--- src/rtl/recirc_pkg.sv ---
// Shared defaults and helpers for the lane recirculation block.
package recirc_pkg;

  localparam int unsigned DefLanes = 4;
  localparam int unsigned DefWidth = 8;
  localparam int unsigned DefDepth = 4;
  localparam int unsigned DefCntW  = 16;

  typedef logic [DefLanes*DefWidth-1:0] lane_bus_t;

  // Bit offset of a lane inside the packed lane bus.
  function automatic int unsigned lane_lsb(input int unsigned lane, input int unsigned width);
    return lane * width;
  endfunction

endpackage

--- src/rtl/recirc_fifo.sv ---
// Synchronous show-ahead FIFO; head reads as zero while empty.
module recirc_fifo #(
  parameter int unsigned WIDTH = 32,
  parameter int unsigned DEPTH = 4
) (
  input  logic             clk,
  input  logic             reset_L,
  input  logic             push,
  input  logic             pop,
  input  logic [WIDTH-1:0] wdata,
  output logic [WIDTH-1:0] rdata,
  output logic             full,
  output logic             empty
);

  localparam int unsigned AW = $clog2(DEPTH);
  localparam int unsigned PW = AW + 1;

  logic [WIDTH-1:0] mem [DEPTH];
  logic [PW-1:0]    wr_ptr_q, wr_ptr_d;
  logic [PW-1:0]    rd_ptr_q, rd_ptr_d;

  // Extra pointer MSB separates the full case from the empty case.
  assign empty = (wr_ptr_q == rd_ptr_q);
  assign full  = (wr_ptr_q[AW] != rd_ptr_q[AW]) && (wr_ptr_q[AW-1:0] == rd_ptr_q[AW-1:0]);
  assign rdata = empty ? '0 : mem[rd_ptr_q[AW-1:0]];

  always_comb begin
    wr_ptr_d = wr_ptr_q;
    rd_ptr_d = rd_ptr_q;
    if (push) wr_ptr_d = wr_ptr_q + PW'(1);
    if (pop && !empty) rd_ptr_d = rd_ptr_q + PW'(1);
  end

  always_ff @(posedge clk) begin
    if (!reset_L) begin
      wr_ptr_q <= '0;
      rd_ptr_q <= '0;
    end else begin
      wr_ptr_q <= wr_ptr_d;
      rd_ptr_q <= rd_ptr_d;
    end
  end

  always_ff @(posedge clk) begin
    if (reset_L && push) mem[wr_ptr_q[AW-1:0]] <= wdata;
  end

endmodule

--- src/rtl/recirc_lanes.sv ---
// Lane demux: valid words go to a forward register, invalid words into the recirculation FIFO.
module recirc_lanes
  import recirc_pkg::*;
#(
  parameter int unsigned LANES = DefLanes,
  parameter int unsigned WIDTH = DefWidth,
  parameter int unsigned DEPTH = DefDepth,
  parameter int unsigned CNT_W = DefCntW
) (
  input  logic                   clk,
  input  logic                   reset_L,
  input  logic                   valid_in,
  input  logic [LANES*WIDTH-1:0] data_in,
  output logic [LANES*WIDTH-1:0] data_mux,
  output logic                   valid_mux,
  output logic [LANES*WIDTH-1:0] probe_data,
  output logic                   probe_valid,
  input  logic                   probe_ready,
  output logic                   fifo_full,
  output logic                   fifo_empty,
  output logic [CNT_W-1:0]       recirc_count,
  output logic [CNT_W-1:0]       drop_count
);

  logic [LANES*WIDTH-1:0] data_mux_q, data_mux_d;
  logic                   valid_mux_q;
  logic [CNT_W-1:0]       recirc_q, drop_q;
  logic                   pop, push_req, push_ok;

  assign probe_valid = !fifo_empty;
  assign pop         = probe_valid && probe_ready;
  assign push_req    = !valid_in;
  // A pop in the same cycle frees the slot for a push into a full FIFO.
  assign push_ok     = push_req && (!fifo_full || pop);

  always_comb begin
    data_mux_d = '0;
    for (int k = 0; k < LANES; k++) begin
      if (valid_in) data_mux_d[lane_lsb(k, WIDTH) +: WIDTH] = data_in[lane_lsb(k, WIDTH) +: WIDTH];
    end
  end

  always_ff @(posedge clk) begin
    if (!reset_L) begin
      data_mux_q  <= '0;
      valid_mux_q <= 1'b0;
      recirc_q    <= '0;
      drop_q      <= '0;
    end else begin
      data_mux_q  <= data_mux_d;
      valid_mux_q <= valid_in;
      if (push_ok && recirc_q != '1) recirc_q <= recirc_q + CNT_W'(1);
      if (push_req && !push_ok && drop_q != '1) drop_q <= drop_q + CNT_W'(1);
    end
  end

  recirc_fifo #(
    .WIDTH(LANES*WIDTH),
    .DEPTH(DEPTH)
  ) u_fifo (
    .clk    (clk),
    .reset_L(reset_L),
    .push   (push_ok),
    .pop    (pop),
    .wdata  (data_in),
    .rdata  (probe_data),
    .full   (fifo_full),
    .empty  (fifo_empty)
  );

  assign data_mux     = data_mux_q;
  assign valid_mux    = valid_mux_q;
  assign recirc_count = recirc_q;
  assign drop_count   = drop_q;

endmodule

--- config.mk ---
export PLATFORM = asap7
export DESIGN_NAME = recirc_lanes
export DESIGN_NICKNAME = d
export VERILOG_FILES = /design/src/rtl/recirc_pkg.sv /design/src/rtl/recirc_fifo.sv /design/src/rtl/recirc_lanes.sv
export SDC_FILE = /design/constraint.sdc
export NUM_CORES = 1
export LEC_CHECK = 0
export BUFFER_PORTS_ARGS = -buffer_cell BUFx2_ASAP7_75t_R
export CAP_MARGIN = 5
export CORE_MARGIN = 0.5
export CORE_UTILIZATION = 50
export CORNER = TC
export DETAILED_ROUTE_END_ITERATION = 8
export PLACE_DENSITY = 0.79
export SLEW_MARGIN = 10
export SYNTH_ARGS = -nofsm -noshare
export SYNTH_HDL_FRONTEND = slang
export SYNTH_HIERARCHICAL = 1
export SYNTH_MINIMUM_KEEP_SIZE = 0
export SYNTH_SLANG_ARGS = --single-unit
--- constraint.sdc ---
# times in ps, capacitances in fF
create_clock -name clk -period 480 [get_ports clk]
set_input_delay 24 -clock clk [delete_from_list [all_inputs] [get_ports clk]]
set_output_delay 24 -clock clk [all_outputs]
set_load 2 [all_outputs]
# ---- After elaboration in Yosys (flattened, before gate mapping)
# Memories as Yosys holds them, arrays and structs flattened. A register that Yosys moved wholly into a read port is not among the register bits.
# Cells that the tools add are included.
dict set report op_classes {
  add_sub_neg 4
  mul 0
  div 0
  order_cmp 0
  n_eq_ne 5
  shifts 0
  muxes 5
  bitwise_logic 0
  n_reduce_logical 14
}
# operator n
set ops {}
lappend ops {{16-bit by 1-bit adder with 16-bit output (second input constant)} 2}
lappend ops {{32-bit two-way mux} 1}
lappend ops {{16-bit != test (second input constant)} 2}
lappend ops {{1-bit logical AND} 8}
lappend ops {{3-bit by 1-bit adder with 3-bit output (second input constant)} 2}
lappend ops {{1-bit zero test} 4}
lappend ops {{2-bit two-way mux} 2}
lappend ops {{3-bit == test} 1}
lappend ops {{2-bit == test} 1}
lappend ops {{1-bit two-way mux} 2}
lappend ops {{2-bit AND reduction} 1}
lappend ops {{1-bit logical OR} 1}
lappend ops {{1-bit != test} 1}
dict set report totals {
  register_bits 71
  latch_bits 0
  mem_bits_rw 128
  romBits 0
  input_bits 36
  elab_cells 35
  mem_count 1
}
# memory depth width rd rd_ports_with_merged_regs write_ports line
set mem_list {}
lappend mem_list {u_fifo.mem 4 32 1 1 1 recirc_fifo.sv:19} ;# logic [WIDTH-1:0] mem [DEPTH];

# ---- Logic depth before layout (Yosys ltp)
dict set report logic_depth {
  ltp_word 8
  mapped_depth 14
}

# ---- By module
# The synthesis kept the hierarchy.
# mod instances cells_each area_each_um2 seq_area_each_um2
set modules_own_cells {}
lappend modules_own_cells {recirc_fifo 1 711 90.294 39.658}
lappend modules_own_cells {recirc_lanes 1 303 38.608 18.954}

# ---- Least setup slack after synthesis
# No wires, ideal clock.
dict set report synth_path {
  kind {register to register}
  start {register u_fifo.wr_ptr_q[1]}
  end {memory u_fifo.mem[0][0]}
  setup_ps 20.0
  t_arrival_ps 362.6
  required_ps 460.0
  path_slack_ps 97.4
  path_stages_with_launch 13
  path_buffers 4
  path_cell_list {DFFHQNx1 XOR2x2 OR3x1 BUFx6f INVx5 INVx1 AO21x1 AND2x2 BUFx3 AND4x1 BUFx3 BUFx2 AO21x1}
}
dict set report synth_via {
  elab_chain_cells 8
  elab_cells_between_ends 11
  classes_between {eq/ne (2); mux (2); reduce/logical (7)}
}
# element line
set synth_rtl {}
lappend synth_rtl {{from (decl)} recirc_fifo.sv:20} ;# logic [PW-1:0] wr_ptr_q, wr_ptr_d;
lappend synth_rtl {{from (signal assigned)} recirc_fifo.sv:40} ;# wr_ptr_q <= wr_ptr_d;
lappend synth_rtl {{3-bit == test} recirc_fifo.sv:24} ;# assign empty = (wr_ptr_q == rd_ptr_q);
lappend synth_rtl {{via fifo_empty} recirc_lanes.sv:20} ;# output logic fifo_empty,
lappend synth_rtl {{1-bit zero test} recirc_lanes.sv:30} ;# assign probe_valid = !fifo_empty;
lappend synth_rtl {{via probe_valid} recirc_lanes.sv:17} ;# output logic probe_valid,
lappend synth_rtl {{1-bit logical AND} recirc_lanes.sv:31} ;# assign pop = probe_valid && probe_ready;
lappend synth_rtl {{1-bit logical OR} recirc_lanes.sv:34} ;# assign push_ok = push_req && (!fifo_full || pop);
lappend synth_rtl {{1-bit logical AND} recirc_lanes.sv:34}
lappend synth_rtl {{via push_ok} recirc_lanes.sv:28} ;# logic pop, push_req, push_ok;
lappend synth_rtl {{1-bit logical AND} recirc_fifo.sv:46} ;# if (reset_L && push) mem[wr_ptr_q[AW-1:0]] <= wdata;
lappend synth_rtl {{1-bit two-way mux} recirc_fifo.sv:46}
lappend synth_rtl {{1-bit two-way mux (not written as such)} recirc_fifo.sv:46}
lappend synth_rtl {{to (decl)} recirc_fifo.sv:19}
# The timed path passes the listed nets, and every way through them passes these cells.

==> results.json <==
{
  "setup_viol_count_final": 0,
  "critPathMaxStageDelay_ps": 97,
  "synth_top_area_share_pct": 45.5,
  "core_area_um2": 255,
  "num_antenna_cells": 0,
  "clockBufferDepth": 3,
  "grt_max_degree": 81,
  "ys_seq_area_share_pct": 45.5,
  "synthCells": 1014,
  "cts_tree": "done",
  "fin_nets": 1284,
  "hold_slack_ps": 7.35,
  "vias": 9247,
  "skew_ps": 7.29,
  "clockRootBuffer": "BUFx4",
  "syn_area_um2": 129,
  "worst-path-max-fanout": 33,
  "viasPerCell": 6.69,
  "use_m2_pct": 23.2,
  "n_fill_cell": 1253,
  "async_flop_share_pct": 0,
  "clk_transition_reported_paths_ps": 15,
  "dpl.hpwl_mm": 1.39,
  "numCtsBuffers": 24,
  "dr.pass1.iters": 4,
  "synth_common_cells": "DFFHQNx1 (201), INVx1 (140), NOR2x1 (138)",
  "grt_overflow_total": 0,
  "grt_util_all_layers_pct": 9.90,
  "cts_resized": 0,
  "io_pins": 136,
  "wire_per_inst_um": 1.73,
  "fin_crit_sh_pct": 93.7,
  "rsz0062_at_grt": "no",
  "synth_comb_area_leader": "simple AND/OR/NAND/NOR gates",
  "synth_xor_area_share_pct": 1.40,
  "post-synth-top-count-cell": "DFFHQNx1",
  "ys_types": 30,
  "use_m3_pct": 20.4,
  "clock-sinks": 201,
  "ir_drop_v": 0.00407,
  "leakage_nw": 133,
  "hold_violations": 0,
  "avgSynthCellArea_um2": 0.127,
  "path_class": "reg2out",
  "cp-start-kind": "flip-flop",
  "antenna_left": 0,
  "yosysWarnings": 33,
  "port_buffers": 135,
  "busiest_layer": "M2",
  "hold_path.class": "in2reg",
  "drive_above_1_share_pct": 36.8,
  "tightestPinTransition_ps": 206,
  "synth_area_leaders": "DFFHQNx1 (45%), NOR2x1 (9.4%), AO21x1 (9.3%), OA211x2 (7.1%), NAND2x1 (5.0%)",
  "routabilityCongestion": 0.535,
  "crit_required_ps": 456,
  "drtIter0Drc": 205,
  "htreeDepth": 1,
  "critPathArrivalTime_ps": 426,
  "grt_pass1_vias": 8593,
  "synth_nets": 1050,
  "start_util_pct": 50.6,
  "drv_cap": 0,
  "wl_m3_mm": 1.15,
  "synth_seq_cells": 201,
  "path_buf_inv": 3,
  "die_x_um": 17.1,
  "syn_to_final_growth_pct": 18.4,
  "row_count": 59,
  "ys.flop_type": "DFFHQNx1",
  "power_density_nw_per_um2": 10200,
  "routed_wirelength_mm": 2.39,
  "min_period_ps": 450,
  "ff2ff_setup_slack_ps": 76,
  "synth_fa_ha_area_share_pct": 0,
  "max_slew_margin_pct": 35.6,
  "synthSimpleGateAreaFrac_pct": 22.0,
  "cp_top_family": "buffers and inverters",
  "wl_m2_um": 947,
  "route.detailed.drc": 0,
  "die_area_um2": 291,
  "finalMaxSlewViolations": 0,
  "clkLatencyLatePin_ps": 95,
  "m4_usage_pct": 2.45,
  "cp_slowest_cell": "INVx1",
  "status": "completed",
  "synth_compound_area_share_pct": 21.5,
  "cp_cell_sequence": "BUFx3, INVx1, OA211x2, OA21x2, BUFx2",
  "fp.dieH_um": 17.1,
  "wl_m4_um": 225,
  "grt_pass1_wl_mm": 3.84,
  "tns_ps": 0,
  "cp-end-kind": "output pin",
  "yosys.area.top_type": "DFFHQNx1",
  "fmax_mhz": 2220
}
[worst reg2reg max path: stages, from the launching register on]
cell,delay (ps)
DFFHQNx1,72
XOR2x2,42
OR3x1,28
INVx5,14
INVx1,24
AO21x1,25
AND2x2,31
AND3x1,32
BUFx6f,47
NOR2x1,56
AO21x1,26
[power breakdown]
part           internal (mW)  switching [mW]  leakage [nW]
clock                  0.217           0.170          7.42
combinational          0.231           0.160          80.1
sequential             0.695          0.0860          45.5
[what timing repair did]
item | CTS | global route
setup buffers | 0 | 0
endpoints found under the hold margin | 164 | 1
hold buffers | 130 | 1
[flip-flops by register name, indices dropped and copies added, names as in the netlist, named ones only]
signal,flops
valid_mux,1
recirc_count,16
u_fifo/rd_ptr_q,3
data_mux,32
drop_count,16
u_fifo/wr_ptr_q,3
u_fifo/mem,128
[per-layer routing]
layer  share of wire, %  up-vias
M6                    0        0
M1                    -     3783
M2                   40     4875
M5                  3.0        0
M3                   48      486
M7                    0        -
M4                  9.4      103
[cells in the final DEF (no fill, tap or decap), types with 5 or more instances in the layout]
| cell type | instances |
|---|---|
| AND2x2 | 11 |
| BUFx8 | 22 |
| AND3x1 | 47 |
| BUFx4f | 5 |
| NOR2x1 | 138 |
| OA211x2 | 79 |
| AOI21x1 | 6 |
| OR2x2 | 7 |
| AO21x1 | 137 |
| BUFx2 | 278 |
| NAND2x1 | 73 |
| OR4x1 | 15 |
| XNOR2x2 | 6 |
| DFFHQNx1 | 200 |
| BUFx3 | 5 |
| INVx1 | 140 |
| OA21x2 | 36 |
| OR3x1 | 16 |
| OAI21x1 | 16 |
[metrics by stage]
step | cell area [um^2] | setup slack [ps] | power [mW] | std cells | util [%]
2_1_floorplan | 129 | 97.4 | 1.12 | 1014 | -
3_3_place_gp | 137 | 98.4 | 1.16 | 1209 | 53.9
3_5_place_dp | 137 | 91.7 | 1.17 | 1209 | 53.9
4_1_cts | 153 | 19.6 | 1.56 | 1382 | 59.9
5_1_grt | 153 | 3.89 | 1.61 | 1383 | 59.9
6_report | 153 | 30.4 | 1.56 | 1383 | 59.9
[worst paths after layout]
path	start	end	cells after the start
worst max-delay path	flip-flop	probe_data[5]	5
worst min-delay path	data_in[25]	u_fifo/mem[1][25]$_DFFE_PP_	5
worst max register to register	u_fifo/wr_ptr_q[1]$_SDFFE_PN0P_	u_fifo/mem[3][30]$_DFFE_PP_	10
worst min register to register	recirc_count[13]$_SDFFE_PN0P_	recirc_count[13]$_SDFFE_PN0P_	1
[logic make-up (layout without fill, tap and decap cells)]
logic type | Yosys count | count (layout)
xor+xnor | 11 | 11
compound gates | 275 | 275
flops | 201 | 201
buf+inv | 209 | 460
simple gates | 318 | 318
[final cells by class]
type                       count  area (um^2)  share of cell area [%]
timing repair buffer         276         20.6                    13.5
tap                          118         3.44                    2.25
multi-input combinational    604         57.9                    37.9
clock buffer                  43         5.82                    3.81
sequential                   201         58.6                    38.4
inverter                     141         6.23                    4.08
No activity file was read; power rests on OpenSTA's default activity.
